--- src/rtl/pea_pkg.sv ---
// Shared definitions for the pea arithmetic blocks: default datapath width and
// the r_muladd controller state encoding.
package pea_pkg;

  localparam int N_BITS = 32;

  typedef enum logic [1:0] {
    IDLE = 2'd0,
    MUL  = 2'd1,
    FIN  = 2'd2
  } rmul_state_t;

endpackage : pea_pkg

--- src/rtl/r_mul_core.sv ---
// Radix-2 unsigned shift-add multiplier: one partial product per cycle,
// always exactly N steps regardless of operand values.
module r_mul_core #(
  parameter int N = 32
) (
  input  logic             clk,
  input  logic             rst,
  input  logic             start,
  input  logic [N-1:0]     a,
  input  logic [N-1:0]     b,
  output logic [2*N-1:0]   prod,
  output logic             done
);

  localparam int CW = $clog2(N) + 1;

  logic [CW-1:0]  cnt;
  logic [2*N-1:0] acc;
  logic [2*N-1:0] mcand;
  logic [N-1:0]   mplier;
  logic           run;

  // done marks the cycle whose closing edge performs the final step
  assign done = run && (cnt == CW'(N - 1));
  assign prod = acc;

  // Accumulator, multiplicand/multiplier shifters and step counter
  always_ff @(posedge clk) begin
    if (rst) begin
      acc    <= {(2*N){1'b0}};
      mcand  <= {(2*N){1'b0}};
      mplier <= {N{1'b0}};
      cnt    <= {CW{1'b0}};
      run    <= 1'b0;
    end else if (start) begin
      acc    <= {(2*N){1'b0}};
      mcand  <= {{N{1'b0}}, a};
      mplier <= b;
      cnt    <= {CW{1'b0}};
      run    <= 1'b1;
    end else if (run) begin
      if (mplier[0]) begin
        acc <= acc + mcand;
      end else begin
        acc <= acc;
      end
      mcand  <= mcand << 1;
      mplier <= mplier >> 1;
      cnt    <= cnt + CW'(1);
      run    <= !done;
    end else begin
      acc    <= acc;
      mcand  <= mcand;
      mplier <= mplier;
      cnt    <= cnt;
      run    <= run;
    end
  end

endmodule : r_mul_core

--- src/rtl/r_muladd.sv ---
// Sequential q*d+r reconstruction (fixed N+1 cycle latency).
// Define RMUL_OVF_EN to enable the signed overflow flag on ovf_o.
module r_muladd
  import pea_pkg::*;
#(
  parameter int N = N_BITS
) (
  input  logic                clk_i,
  input  logic                rst_i,
  input  logic                en_i,
  input  logic signed [N-1:0] q_i,
  input  logic signed [N-1:0] d_i,
  input  logic signed [N-1:0] r_i,
  output logic signed [N-1:0] p_o,
  output logic                valid_o,
  output logic                busy_o,
  output logic                ovf_o
);

  localparam int W = 2*N + 1;

  rmul_state_t         state;
  rmul_state_t         state_next;
  logic                sign;
  logic signed [N-1:0] rem;
  logic                start;
  logic                done;
  logic [2*N-1:0]      prod;
  logic [N-1:0]        q_mag;
  logic [N-1:0]        d_mag;
  logic [W-1:0]        prod_ext;
  logic [W-1:0]        prod_s;
  logic [W-1:0]        full;

  // -2^(N-1) wraps to itself, which is exactly its unsigned magnitude
  function automatic logic [N-1:0] mag(input logic [N-1:0] x);
    if (x[N-1]) begin
      mag = ~x + N'(1);
    end else begin
      mag = x;
    end
  endfunction

  assign q_mag = mag(q_i);
  assign d_mag = mag(d_i);
  assign start = (state == IDLE) && en_i;

  r_mul_core #(.N(N)) u_core (
    .clk   (clk_i),
    .rst   (rst_i),
    .start (start),
    .a     (q_mag),
    .b     (d_mag),
    .prod  (prod),
    .done  (done)
  );

  // Signed result in 2N+1 bits: no wrap is possible at this width
  always_comb begin
    prod_ext = {1'b0, prod};
    if (sign) begin
      prod_s = ~prod_ext + W'(1);
    end else begin
      prod_s = prod_ext;
    end
    full = prod_s + {{(N+1){rem[N-1]}}, rem};
  end

  // Next-state logic
  always_comb begin
    state_next = state;
    case (state)
      IDLE: begin
        if (en_i) begin
          state_next = MUL;
        end else begin
          state_next = IDLE;
        end
      end
      MUL: begin
        if (done) begin
          state_next = FIN;
        end else begin
          state_next = MUL;
        end
      end
      FIN:     state_next = IDLE;
      default: state_next = IDLE;
    endcase
  end

  // State, operand side-band and result registers
  always_ff @(posedge clk_i) begin
    if (rst_i) begin
      state   <= IDLE;
      sign    <= 1'b0;
      rem     <= {N{1'b0}};
      p_o     <= {N{1'b0}};
      valid_o <= 1'b0;
      busy_o  <= 1'b0;
    end else begin
      state   <= state_next;
      busy_o  <= (state_next != IDLE);
      valid_o <= (state == FIN);
      if (start) begin
        sign <= q_i[N-1] ^ d_i[N-1];
        rem  <= r_i;
      end else begin
        sign <= sign;
        rem  <= rem;
      end
      if (state == FIN) begin
        p_o <= full[N-1:0];
      end else begin
        p_o <= p_o;
      end
    end
  end

`ifdef RMUL_OVF_EN
  // Overflow when the wide result disagrees with sign-extended p_o
  always_ff @(posedge clk_i) begin
    if (rst_i) begin
      ovf_o <= 1'b0;
    end else if (state == FIN) begin
      ovf_o <= (full != {{(N+1){full[N-1]}}, full[N-1:0]});
    end else begin
      ovf_o <= ovf_o;
    end
  end
`else
  logic unused_hi;
  assign unused_hi = ^full[W-1:N];
  assign ovf_o     = 1'b0;
`endif

endmodule : r_muladd

--- config.mk ---
export PLATFORM = ihp-sg13g2
export DESIGN_NAME = r_muladd
export DESIGN_NICKNAME = d
export VERILOG_FILES = /design/src/rtl/pea_pkg.sv /design/src/rtl/r_mul_core.sv /design/src/rtl/r_muladd.sv
export SDC_FILE = /design/constraint.sdc
export NUM_CORES = 1
export LEC_CHECK = 0
export BUFFER_PORTS_ARGS = -buffer_cell sg13g2_buf_2
export CAP_MARGIN = 20
export CORE_MARGIN = 25
export CORE_UTILIZATION = 60
export CTS_CLUSTER_DIAMETER = 40
export DETAILED_ROUTE_END_ITERATION = 10
export PLACE_DENSITY_LB_ADDON = 0.05
export SYNTH_ARGS = -nofsm -noshare
export SYNTH_HDL_FRONTEND = slang
export SYNTH_SLANG_ARGS = --single-unit
--- constraint.sdc ---
create_clock -name clk_i -period 6.7 [get_ports clk_i]
set_input_delay 1.005 -clock clk_i [delete_from_list [all_inputs] [get_ports clk_i]]
set_output_delay 1.005 -clock clk_i [all_outputs]
set_load 0.05 [all_outputs]
Yosys cells after proc, flatten, opt, wreduce, memory -nomap -nowiden
Cells that the tools add are included.
{ "word_totals": {"reg_bits": 236, "latchBits": 0, "ramBits": 0, "romBits": 0, "input_bits": 99, "output_inout_bits": 35, "elab_cells": 45, "n_memories": 0} }
{ "op_classes": {"add_sub_neg": 6, "multipliers": 0, "div_mod_pow": 0, "order_cmp": 0, "eq_ne": 3, "shift": 0, "muxes": 12, "bitwise_logic": 4, "reduce_logical": 8} }
{ "op_table": {"columns": ["op", "count"], "rows": [
  ["32-bit two-way mux", 7],
  ["32-bit by 1-bit adder with 32-bit output, second input constant", 3],
  ["32-bit inverter", 3],
  ["64-bit adder", 1],
  ["32-bit adder", 1],
  ["6-bit by 1-bit adder with 6-bit output, second input constant", 1],
  ["6-bit by 5-bit == test with 1-bit output, second input constant", 1],
  ["2-bit one-hot mux with 2 select lines", 1],
  ["2-bit nonzero test", 2],
  ["1-bit two-way mux", 3],
  ["2-bit by 1-bit == test with 1-bit output, second input constant", 1],
  ["2-bit == test, second input constant", 1],
  ["1-bit logical AND", 2],
  ["2-bit zero test", 1],
  ["2-bit two-way mux", 1],
  ["2-bit AND reduction", 1],
  ["2-bit OR reduction", 1],
  ["1-bit zero test", 1],
  ["1-bit bitwise XOR", 1]
]} }

Depth between registers and ports, before layout
Gate-level depths: netlist (run 1).
{ "depth": {"depth_word": 5, "ltp_mapped": 28, "mapped_depth_nobuf": 21} }

Cells and area by module
A second synthesis (run 1) with hierarchy kept.
{ "hier_totals": {"hier_cells": 2845, "area_unflattened_um2": 36184.4} }
{ "by_module_without_submodules": {"columns": ["module", "instances", "cells_each", "area_per_inst_um2", "seq_area_each_um2"], "rows": [
  ["r_mul_core", 1, 1638, 21893.3, 8181.1],
  ["r_muladd", 1, 1207, 14291.1, 3380.2]
]} }

Worst setup path before layout (run 1)
Ideal clock, no wire load.
{ "synth_timing": {"path_kind": "input -> register", "start": "in q_i[0]", "end": "reg u_core.mcand[30]", "setup_ns": 0.122, "t_arrival_ns": 3.381, "t_required_ns": 6.578, "setup_slack_ns": 3.197, "stages": 23, "n_path_buf": 2, "path_cell_list": "nor4_1 nor2b_1 nand2b_1 nor3_1 nand2b_1 or3_2 buf_4 or3_1 buf_4 nor4_2 nand2b_2 nor3_1 nand2b_1 nor3_1 nand2b_1 nor3_1 nand2b_1 nor3_1 nand2b_1 nand2_1 xnor2_1 a21oi_1 nor2_1"} }
{ "synth_via": {"elab_chain_cells": 4} }
{ "synth_lines": {"columns": ["item", "line", "rtl"], "rows": [
  ["start: declaration", "r_muladd.sv:11", "input logic signed [N-1:0] q_i,"],
  ["32-bit inverter", "r_muladd.sv:38", "mag = ~x + N'(1);"],
  ["32-bit by 1-bit adder with 32-bit output", "r_muladd.sv:38", null],
  ["32-bit two-way mux", "r_muladd.sv:37", "if (x[N-1]) begin"],
  ["32-bit two-way mux", "r_mul_core.sv:35", "end else if (start) begin"],
  ["end signal: assignment", "r_mul_core.sv:31", "mcand <= {(2*N){1'b0}};"],
  ["end signal: assignment", "r_mul_core.sv:37", "mcand <= {{N{1'b0}}, a};"],
  ["end signal: assignment", "r_mul_core.sv:47", "mcand <= mcand << 1;"],
  ["end: declaration", "r_mul_core.sv:19", "logic [2*N-1:0] mcand;"]
]} }
Every way passes these cells.
A chain may end at the register's enable or synchronous reset.

Worst setup path in the final report (run 1)
{ "layout_timing": {"start": "reg u_core.acc[0], in the netlist u_core.prod[0]", "end": "reg p_o[31]"} }
{ "layout_via": {"elab_chain_cells": 4} }
{ "layout_lines": {"columns": ["item", "line", "rtl"], "rows": [
  ["start: declaration", "r_mul_core.sv:18", "logic [2*N-1:0] acc;"],
  ["start signal: assignment", "r_mul_core.sv:30", "acc <= {(2*N){1'b0}};"],
  ["start signal: assignment", "r_mul_core.sv:36", "acc <= {(2*N){1'b0}};"],
  ["start signal: assignment", "r_mul_core.sv:43", "acc <= acc + mcand;"],
  ["32-bit inverter", "r_muladd.sv:62", "prod_s = ~prod_ext + W'(1);"],
  ["32-bit by 1-bit adder with 32-bit output", "r_muladd.sv:62", null],
  ["32-bit two-way mux *", "r_muladd.sv:61", "if (sign) begin"],
  ["32-bit adder *", "r_muladd.sv:66", "full = prod_s + {{(N+1){rem[N-1]}}, rem};"],
  ["end signal: assignment", "r_muladd.sv:98", "p_o <= {N{1'b0}};"],
  ["end signal: assignment", "r_muladd.sv:113", "p_o <= full[N-1:0];"],
  ["end signal: assignment", "r_muladd.sv:115", "p_o <= p_o;"],
  ["end: declaration", "r_muladd.sv:14", "output logic signed [N-1:0] p_o,"]
]} }
Mark *: on every way between the ends. The rest lies on a longest branch, timed or not.

==> Implementation_results.wiki, run 1 <==
{| class="wikitable"
! Metric !! Value
|-
| Share of cells above drive strength 1 || 0.0917
|-
| Clock-pin slew on the worst setup and hold paths || 0.03 ns
|-
| Worst Hold Class || flop to flop
|-
| Endpoint arrival time on the critical path || 3.89 ns
|-
| Port bufs || 132
|-
| Overall Global Routing Usage || 0.0962
|-
| H-Tree Depth || 5
|-
| Crit-path leading delay family || simple AND/OR/NAND/NOR gates
|-
| Row Count || 53
|-
| Post-route Metal2 wirelength || 24.2 mm
|-
| Count leader, synth || nor2_1
|-
| Post-Place Cells || 2087
|-
| Number of sinks on the clock net || 172
|-
| Top area cells in the synthesized netlist || dfrbpq_1 34%, xnor2_1 9.9%, nor2_1 9.7%
|-
| # setup viols final || 0
|-
| FF+latch count, synth || 172
|-
| Final #Nets || 2237
|-
| Largest area contributor in the netlist || dfrbpq_1
|-
| Final Routed Wirelength || 47.0 mm
|-
| Violations in the final reports || fanout limit
|-
| Fin Clk Skew || 0.00624 ns
|-
| Overall die area || 63600 µm²
|-
| Kind of critical path || flop to flop
|-
| CP dominant cell by count || o21ai_1
|-
| Rel. slew slack || 0.787
|-
| Initial drt markers || 662
|-
| Total grt overflow || 0
|-
| Power per standard cell area || 101 nW/µm²
|-
| Final setup TNS || 0 ns
|-
| Maximum net fanout on the critical path || 8
|-
| Growth of design area from synthesis to finish || 12.7%
|-
| Leakage || 930 nW
|-
| Type of destination of the critical path || flop
|-
| CP cell instances || buf_1, or4_1, nor3_1, buf_1, a21oi_1, o21ai_1, a221oi_1, and2_1, and4_1, a22oi_1, o21ai_1, o21ai_1, nand4_1, nand3_1, nand3b_1, a21o_1, and3_2, a221oi_1, a21o_1, nor2b_2, xnor2_1, nand2_2, a21oi_2
|-
| Initial antenna violation count || 0
|-
| Overall die height || 252 µm
|-
| WL per Instance || 21.9 µm
|-
| TritonCTS clock tree || built
|-
| Clock network latency to the later pin of the worst-skew pair || 0.37 ns
|-
| Residual DRC || 0
|-
| Data required, critical path || 6.95 ns
|-
| Bufs and invs on worst path || 2
|-
| HPWL after DPL || 37.7 mm
|-
| Per-instance average area after synthesis || 13.1 µm²
|-
| Ranking of synthesized cells by instance count || 326 x nor2_1, 182 x buf_1, 172 x dfrbpq_1
|-
| Peak ir drop on the vdd network || 2.67 mV
|-
| CTS Hold Bufs || 0
|-
| Max-capacitance violation count || 0
|-
| Outcome || complete, but fails checks
|-
| Top-area cell type share of the netlist area || 0.344
|-
| Area of the mapped netlist || 24500 µm²
|-
| Final antenna diode count || 0
|-
| Slowest cell delay on critical path || 0.32 ns
|-
| Pins Over Slew Limit || 0
|-
| Count of instances resized after the clock tree is built || 0
|-
| Total number of yosys warnings || 1
|-
| Slew of the pin with the lowest slew margin || 0.534 ns
|-
| Num CTS Buffers || 49
|-
| Number of max-fanout violations in the final report || 1
|-
| CTS Root Cell || buf_8
|-
| Vias in the first global route || 12.0k
|-
| Most common flop cell mapped by yosys || dfrbpq_1
|-
| Maximum number of pins on one net before global-route repair || 17
|-
| Metal4 wirelength from detailed routing || 1.53 mm
|-
| Period utilization || 0.543
|-
| Critical-path top delay cell || or4_1
|-
| Setup repair after global routing missed its margin || false
|-
| Critical path startpoint category || flop
|-
| Part of the Yosys area used for sequential elements || 0.344
|-
| Post-route non-filler standard cell count || 2148
|-
| Core Footprint || 40400 µm²
|-
| Die Wd || 252 µm
|-
| IO Pins || 134
|-
| Routed wire length on Metal3 || 21.3 mm
|-
| Synth unique cells || 42
|-
| First-pass GRT wire length || 75.1 mm
|-
| Largest buffer count on any clock path || 3
|-
| Routability-driven placement congestion ratio || 0.520
|-
| Count of final hold-check violations || 0
|-
| Final min period || 3.64 ns
|-
| Gate Count Post-Synth || 1870
|-
| Maximum clock frequency || 0.275 GHz
|-
| Detailed-router iteration count before antenna repair || 4
|-
| Final antenna-violating net count || 0
|-
| Total via count in the routed design || 12.2k
|-
| N_taps || 0
|-
| Vias per inst || 5.69
|-
| Setup Buffers After CTS || 0
|-
| Initial Util || 0.607
|}
-- power by group --
part	switching [mW]	internal, mW	total (mW)
Sequential	0.0296	1.44	1.47
Combinational	0.140	0.105	0.245
Clock	0.345	0.714	1.06
-- registers in the layout, indices dropped and copies added, names as in the netlist --
register and flops:
busy_o 1, u_core.cnt 6, u_core.mcand 32, p_o 32, u_core.run 1, state 2, rem 32, valid_o 1
u_core.prod 32, u_core.mplier 32, sign 1
-- cell type report --
class | instances | area (µm²)
clock buffer | 49 | 1500
clock inverter | 12 | 65.3
fill | 2105 | 12800
inverter | 92 | 501
multi-input combinational | 1395 | 13800
sequential | 172 | 8430
tie | 173 | 1260
timing repair buffer | 255 | 2090
-- layer usage --
layer / vias to the layer above / part of all wire / GRT usage
Metal2: 5340 / 0.51 / 0.236
Metal4: 2 / 0.033 / 0.000267
Metal1: 6596 / - / -
Metal5: - / 0.000043 / 0
Metal3: 284 / 0.45 / 0.156
-- final timing paths --
path              to  depth (start not counted)            from  slack, ns
max          p_o[31]                         23  u_core.prod[0]       3.06
min reg2reg  p_o[19]                          2         p_o[19]       0.29
max reg2reg  p_o[31]                         23  u_core.prod[0]       3.06
min          p_o[19]                          2         p_o[19]       0.29
-- kinds of logic after synthesis --
logic type | synth area share
AND/OR/NAND/NOR | 0.260
AO/OA/AOI/OAI | 0.154
buffers and inverters | 0.0932
XOR/XNOR | 0.129
flip-flops | 0.344
multiplexers | 0.0200
other | 0.000592
-- worst min-delay path, delay by kind of cell (launching register included) --
family             cells  cell delay [ns]
DFF                    1             0.17
and+or+nand+nor        1             0.03
AOI/OAI and AO/OA      1             0.05
-- metrics by stage --
stage          instance area (µm²)  hold WS [ns]  utilization  setup WS, ns  power (mW)
4_1_cts                      27600         0.297        0.684          3.08        2.79
3_3_place_gp                 26100         0.283        0.645          2.91        1.72
5_1_grt                      27600         0.310        0.684          2.66        2.88
3_5_place_dp                 26100         0.289        0.645          2.81        1.73
6_report                     27600         0.295        0.684          3.06        2.78
2_1_floorplan                25700         0.287            -          3.20        1.66
-- placed cells by master (no fill, tap or decap), drive strengths merged, types with 56 or more instances in the layout --
cell and count:
nor2 327, dfrbpq 172, inv 104, a21oi 171
o21ai 144, xnor2 167, nand2 136, tiehi 172
buf 304, nor3 56
Power figures use the tool's default switching activity.
==> run 2: changes to the inputs <==
- CORE_UTILIZATION: 60 -> 56
- clock period: 6.7 -> 3.1 ns (I/O delays scaled with it)
==> run 2 against run 1 <==
  * Largest power group unchanged
  * The run ends with fanout limit, setup timing unresolved
  * Highest routed layer unchanged
  * Worst hold slack got worse by 0.030 ns
  * Clock skew rose by 0.00092 ns
  * Sequential power rose by 120%
  * Critical endpoint unchanged
==> Implementation_results.wiki, run 2 (synthesis gave the netlist of run 1 again) <==
{| class="wikitable"
! Metric !! Value
|-
| Outcome || complete, but fails checks
|-
| Violations in the final reports || fanout limit, setup timing
|-
| Final antenna-violating net count || 0 (unchanged)
|-
| Num CTS Buffers || 49 (unchanged)
|-
| Port bufs || 132 (unchanged)
|-
| Overall die height || 259 µm (+2.8%)
|-
| Initial drt markers || 717 (+8.3%)
|-
| Critical path startpoint category || flop
|-
| IO Pins || 134 (unchanged)
|-
| Vias per inst || 5.60 (-1.6%)
|-
| Number of sinks on the clock net || 172 (unchanged)
|-
| Total grt overflow || 0 (unchanged)
|-
| First-pass GRT wire length || 78.1 mm (+4.1%)
|-
| Largest buffer count on any clock path || 3 (unchanged)
|-
| CTS Hold Bufs || 0 (unchanged)
|-
| Clock network latency to the later pin of the worst-skew pair || 0.38 ns (about the same)
|-
| Overall Global Routing Usage || 0.0970 (+0.000839)
|-
| Maximum clock frequency || 0.319 GHz (+16%)
|-
| HPWL after DPL || 39.3 mm (+4.2%)
|-
| Routability-driven placement congestion ratio || 0.544 (+4.6%)
|-
| Final antenna diode count || 0 (unchanged)
|-
| Post-DP Area || 26700 µm² (+2.6%)
|-
| # setup viols final || 3 (+3)
|-
| Data required, critical path || 3.35 ns (-3.60 ns)
|-
| Worst Hold Class || input pin to flop
|-
| Final setup TNS || -0.0609 ns (-0.0609 ns)
|-
| Die Wd || 259 µm (+2.8%)
|-
| Type of destination of the critical path || flop
|-
| Endpoint arrival time on the critical path || 3.39 ns (-0.50 ns)
|-
| Final Routed Wirelength || 49.6 mm (+5.6%)
|-
| Setup repair after global routing missed its margin || true
|-
| N_taps || 0 (unchanged)
|-
| Slew of the pin with the lowest slew margin || 0.574 ns (+0.0397 ns)
|-
| Rel. slew slack || 0.771 (-0.0158)
|-
| Initial antenna violation count || 0 (unchanged)
|-
| Share of cells above drive strength 1 || 0.102 (+0.0106)
|-
| Core Footprint || 42500 µm² (+5.3%)
|-
| Net Switching || 1.13 mW (+120%)
|-
| Most frequent cells in the layout || 324 x nor2_1, 255 x buf_1, 172 x tiehi
|-
| Initial Util || 0.576 (-0.0304)
|-
| Maximum net fanout on the critical path || 4 (-4)
|-
| Maximum number of pins on one net before global-route repair || 17 (unchanged)
|-
| Final setup margin || -0.0386 ns (-3.10 ns)
|-
| Power per standard cell area || 209 nW/µm² (+110%)
|-
| Max-capacitance violation count || 0 (unchanged)
|-
| Most common cell after layout, fill and taps aside || nor2_1
|-
| H-Tree Depth || 5 (unchanged)
|-
| Pins Over Slew Limit || 0 (unchanged)
|-
| Leakage || 993 nW (+6.8%)
|-
| Final min period || 3.14 ns (-0.502 ns)
|-
| Overall die area || 67200 µm² (+5.7%)
|-
| Fin Clk Skew || 0.00716 ns (+0.000917 ns)
|-
| Sequential standard cell area || 8430 µm² (about the same)
|-
| Critical-path top delay cell || or4_1
|-
| Power Total || 6.03 mW (+120%)
|-
| Slowest cell delay on critical path || 0.26 ns (-0.06 ns)
|-
| Finished layout cell area || 28800 µm² (+4.4%)
|-
| Filler Cell Count || 2229 (+5.9%)
|-
| Multi-input logic area || 13900 µm² (+1.1%)
|-
| Vias in the first global route || 12.7k (+5.5%)
|-
| Residual DRC || 0 (unchanged)
|-
| Detailed-router iteration count before antenna repair || 5 (+1)
|-
| Bufs and invs on worst path || 4 (+2)
|-
| Post-route core utilization || 0.678 (-0.00577)
|-
| TritonCTS clock tree || built
|-
| Final #Nets || 2377 (+6.3%)
|-
| CTS Root Cell || buf_8
|-
| Growth of design area from synthesis to finish || 17.7%
|-
| Row Count || 54 (+1.9%)
|-
| Peak ir drop on the vdd network || 6.84 mV (+160%)
|-
| Number of max-fanout violations in the final report || 1 (unchanged)
|-
| Sequential group share of total power || 0.528 (-0.002)
|-
| Total via count in the routed design || 12.8k (+4.8%)
|-
| Clk pwr share || 0.381 (about the same)
|-
| Period utilization || 1.01 (+0.469)
|-
| CP dominant cell by count || buf_1
|-
| Count of final hold-check violations || 0 (unchanged)
|-
| Kind of critical path || flop to flop
|-
| Internal || 4.90 mW (+120%)
|-
| Clock-pin slew on the worst setup and hold paths || 0.03 ns (about the same)
|-
| Switching share of power || 0.187 (+0.00193)
|-
| WL per Instance || 21.7 µm (-0.82%)
|-
| Combinational group share of total power || 0.091 (+0.003)
|-
| Crit-path leading delay family || simple AND/OR/NAND/NOR gates
|}
## run 2: changes by cell type in the layout (fill, tap and decap cells not counted), sizes merged
cell	before	now
buf	304	444
## run 2: worst paths after layout
kind / start / to / slack (ns) / depth (start not counted)
setup / recovery: u_core.prod[0] / p_o[31] / -0.04 / 25
hold / removal: r_i[7] / rem[7] / 0.27 / 3
setup reg to reg: u_core.prod[0] / p_o[31] / -0.04 / 25
hold reg to reg: p_o[14] / p_o[14] / 0.29 / 2
## run 2: tightest hold or removal path, stage by stage
cell and delay, ns:
buf_2 0.06, a22oi_1 0.05, inv_1 0.03
## run 2: layer usage
metal,wire (µm),global-route usage,vias to the layer above
Metal1,-,-,6886
Metal5,3,0,-
Metal3,22500,0.159,266
Metal4,1720,0.00319,2
Metal2,25400,0.234,5654
## run 2: power by group through the flow
stage | logic (mW) | clock network, mW | registers (mW)
after detailed placement | 0.532 | 0 | 3.21
after global routing | 0.613 | 2.43 | 3.19
after CTS | 0.537 | 2.33 | 3.18
after floorplan | 0.435 | 0 | 3.16
after global placement | 0.523 | 0 | 3.21
final | 0.548 | 2.30 | 3.18
## run 2: final cells by class
class                           instances  area share
Timing Repair Buffer                  395       0.109
Clock buffer                           49      0.0522
Sequential cell                       172       0.292
Multi-Input combinational cell       1395       0.483
Inverter                               92      0.0174
Clock inverter                         12     0.00227
Tie cell                              173      0.0435
## run 2: timing repair
item,in CTS,in global routing
pin swaps,6,39
setup endpoints to repair,2,11
endpoints found under the hold margin,0,0
resized for setup,4,29
setup buffers,7,43
## run 2: per-stage QoR
step | hold slack, ns | setup WS [ns] | cells
6_report | 0.265 | -0.0386 | 2288
3_3_place_gp | 0.283 | -0.00264 | 2178
3_5_place_dp | 0.288 | -0.111 | 2178
5_1_grt | 0.220 | -0.308 | 2288
2_1_floorplan | 0.287 | 0.00780 | 2041
4_1_cts | 0.233 | -0.0283 | 2246
==> run 3: changes to the inputs <==
- TNS_END_PERCENT: default -> 10
==> run 3 against run 2 <==
  * The flow still finishes with violations (fanout limit, setup timing)
  * Critical endpoint unchanged
  * Sequential cell count did not move
  * Wire length fell by 0.22%
  * Worst hold slack got worse by 0.0017 ns
  * Largest power group unchanged
  * Global-route usage did not move
==> Implementation_results.wiki, run 3 (synthesis gave the netlist of run 1 again) <==
{| class="wikitable"
! Metric !! Value
|-
| Outcome || complete, but fails checks
|-
| Violations in the final reports || fanout limit, setup timing
|-
| Port bufs || 132 (unchanged)
|-
| CP dominant cell by count || buf_1
|-
| Maximum net fanout on the critical path || 4 (unchanged)
|-
| Die Wd || 259 µm (unchanged)
|-
| Initial Util || 0.576 (unchanged)
|-
| Overall die area || 67200 µm² (unchanged)
|-
| Final setup margin || -0.0953 ns (-0.0568 ns)
|-
| Core Footprint || 42500 µm² (unchanged)
|-
| Post-route non-filler standard cell count || 2280 (-0.35%)
|-
| # setup viols final || 3 (unchanged)
|-
| Final antenna diode count || 0 (unchanged)
|-
| Post-Place Cells || 2178 (unchanged)
|-
| Growth of design area from synthesis to finish || 17.4%
|-
| Clock-pin slew on the worst setup and hold paths || 0.03 ns (about the same)
|-
| Final antenna-violating net count || 0 (unchanged)
|-
| Post-route core utilization || 0.676 (-0.00188)
|-
| Initial drt markers || 685 (-4.5%)
|-
| Detailed-router iteration count before antenna repair || 5 (unchanged)
|-
| Fin Clk Skew || 0.00669 ns (-0.000466 ns)
|-
| Pins Over Slew Limit || 0 (unchanged)
|-
| Type of destination of the critical path || flop
|-
| Final min period || 3.20 ns (+0.0568 ns)
|-
| Setup repair after global routing missed its margin || true
|-
| Max-capacitance violation count || 0 (unchanged)
|-
| Final #Nets || 2369 (-0.34%)
|-
| Routability-driven placement congestion ratio || 0.544 (unchanged)
|-
| Vias in the first global route || 12.7k (unchanged)
|-
| Pre-CTS setup slack || -0.111 ns (unchanged)
|-
| IO Pins || 134 (unchanged)
|-
| CTS Root Cell || buf_8
|-
| Number of sinks on the clock net || 172 (unchanged)
|-
| Endpoint arrival time on the critical path || 3.45 ns (+0.06 ns)
|-
| Slew of the pin with the lowest slew margin || 0.574 ns (+0.000285 ns)
|-
| TritonCTS clock tree || built
|-
| Crit-path leading delay family || simple AND/OR/NAND/NOR gates
|-
| Power per standard cell area || 210 nW/µm² (+0.33%)
|-
| Peak ir drop on the vdd network || 6.82 mV (-0.24%)
|-
| Kind of critical path || flop to flop
|-
| Overall Global Routing Usage || 0.0970 (unchanged)
|-
| Slowest cell delay on critical path || 0.26 ns (about the same)
|-
| N_taps || 0 (unchanged)
|-
| Period utilization || 1.03 (+0.0183)
|-
| Maximum number of pins on one net before global-route repair || 17 (unchanged)
|-
| Num CTS Buffers || 49 (unchanged)
|-
| RR Startpoint || u_core.prod[2]
|-
| Total grt overflow || 0 (unchanged)
|-
| Largest buffer count on any clock path || 3 (unchanged)
|-
| Overall die height || 259 µm (unchanged)
|-
| Vias per inst || 5.61 (+0.16%)
|-
| Leakage || 997 nW (+0.33%)
|-
| Filler Cell Count || 2233 (+0.18%)
|-
| Initial antenna violation count || 0 (unchanged)
|-
| Number of max-fanout violations in the final report || 1 (unchanged)
|-
| First-pass GRT wire length || 78.1 mm (unchanged)
|-
| HPWL after DPL || 39.3 mm (unchanged)
|-
| Total via count in the routed design || 12.8k (-0.19%)
|-
| Row Count || 54 (unchanged)
|-
| CTS Hold Bufs || 0 (unchanged)
|-
| Data required, critical path || 3.35 ns (about the same)
|-
| Clock network latency to the later pin of the worst-skew pair || 0.38 ns (about the same)
|-
| Critical path startpoint category || flop
|-
| Count of final hold-check violations || 0 (unchanged)
|-
| Worst Hold Class || input pin to flop
|-
| Share of cells above drive strength 1 || 0.101 (-0.00140)
|-
| Residual DRC || 0 (unchanged)
|-
| Bufs and invs on worst path || 4 (unchanged)
|-
| Most frequent cells in the layout || 324 x nor2_1, 247 x buf_1, 172 x tiehi
|-
| H-Tree Depth || 5 (unchanged)
|-
| Maximum clock frequency || 0.313 GHz (-1.8%)
|-
| Rel. slew slack || 0.771 (about the same)
|-
| Most common cell after layout, fill and taps aside || nor2_1
|-
| WL per Instance || 21.7 µm (+0.13%)
|-
| Critical-path top delay cell || or4_1
|-
| Worst setup path startpoint || u_core.prod[2]
|-
| Final Routed Wirelength || 49.5 mm (-0.22%)
|-
| Worst Min Path Start || r_i[7]
|}
## run 3: final cells by class
class	count	area, µm²	area share
clock buffers	49	1500	0.0523
clock inverters	12	65.3	0.00227
inverters	92	501	0.0174
multi-input cells	1395	13900	0.484
flip-flops and latches	172	8430	0.293
tie cells	173	1260	0.0437
repair buffers	387	3070	0.107
## run 3: metal layers
metal / vias to the layer above / wire length, µm / track usage
Metal1: 6868 / - / -
Metal2: 5660 / 25500 / 0.234
Metal3: 256 / 22500 / 0.159
Metal4: 0 / 1530 / 0.00319
Metal5: - / 0 / 0
## run 3: timing repair
| item | 4_1_cts | 5_1_grt |
|---|---|---|
| setup buffers | 7 | 34 |
| pin swaps | 6 | 31 |
| resized for setup | 4 | 24 |
| setup endpoints to repair | 2 | 11 |
## run 3: where the power goes
group	internal [mW]	switching (mW)
logic	0.235	0.311
clock network	1.54	0.759
registers	3.12	0.0643
total	4.90	1.13
## run 3: per-stage QoR
step | instance area (µm²) | hold WS (ns) | power, mW | setup TNS, ns
after floorplan | 25800 | 0.287 | 3.60 | 0
after global placement | 26700 | 0.283 | 3.73 | -0.00264
after detailed placement | 26700 | 0.288 | 3.74 | -0.256
after CTS | 28400 | 0.233 | 6.05 | -0.0283
after global routing | 28800 | 0.220 | 6.24 | -1.65
final | 28800 | 0.263 | 6.03 | -0.218
## run 3: path summary, 6_finish.rpt
check,endpoint,slack [ns],cells past startpoint
worst max register to register,p_o[31],-0.1,25
worst min register to register,p_o[14],0.29,2
worst max-delay path,p_o[31],-0.1,25
worst min-delay path,rem[7],0.26,3
## run 3: tightest hold or removal path, cell delays in order
cell     delay [ns]
buf_2          0.06
a22oi_1        0.05
inv_1          0.03
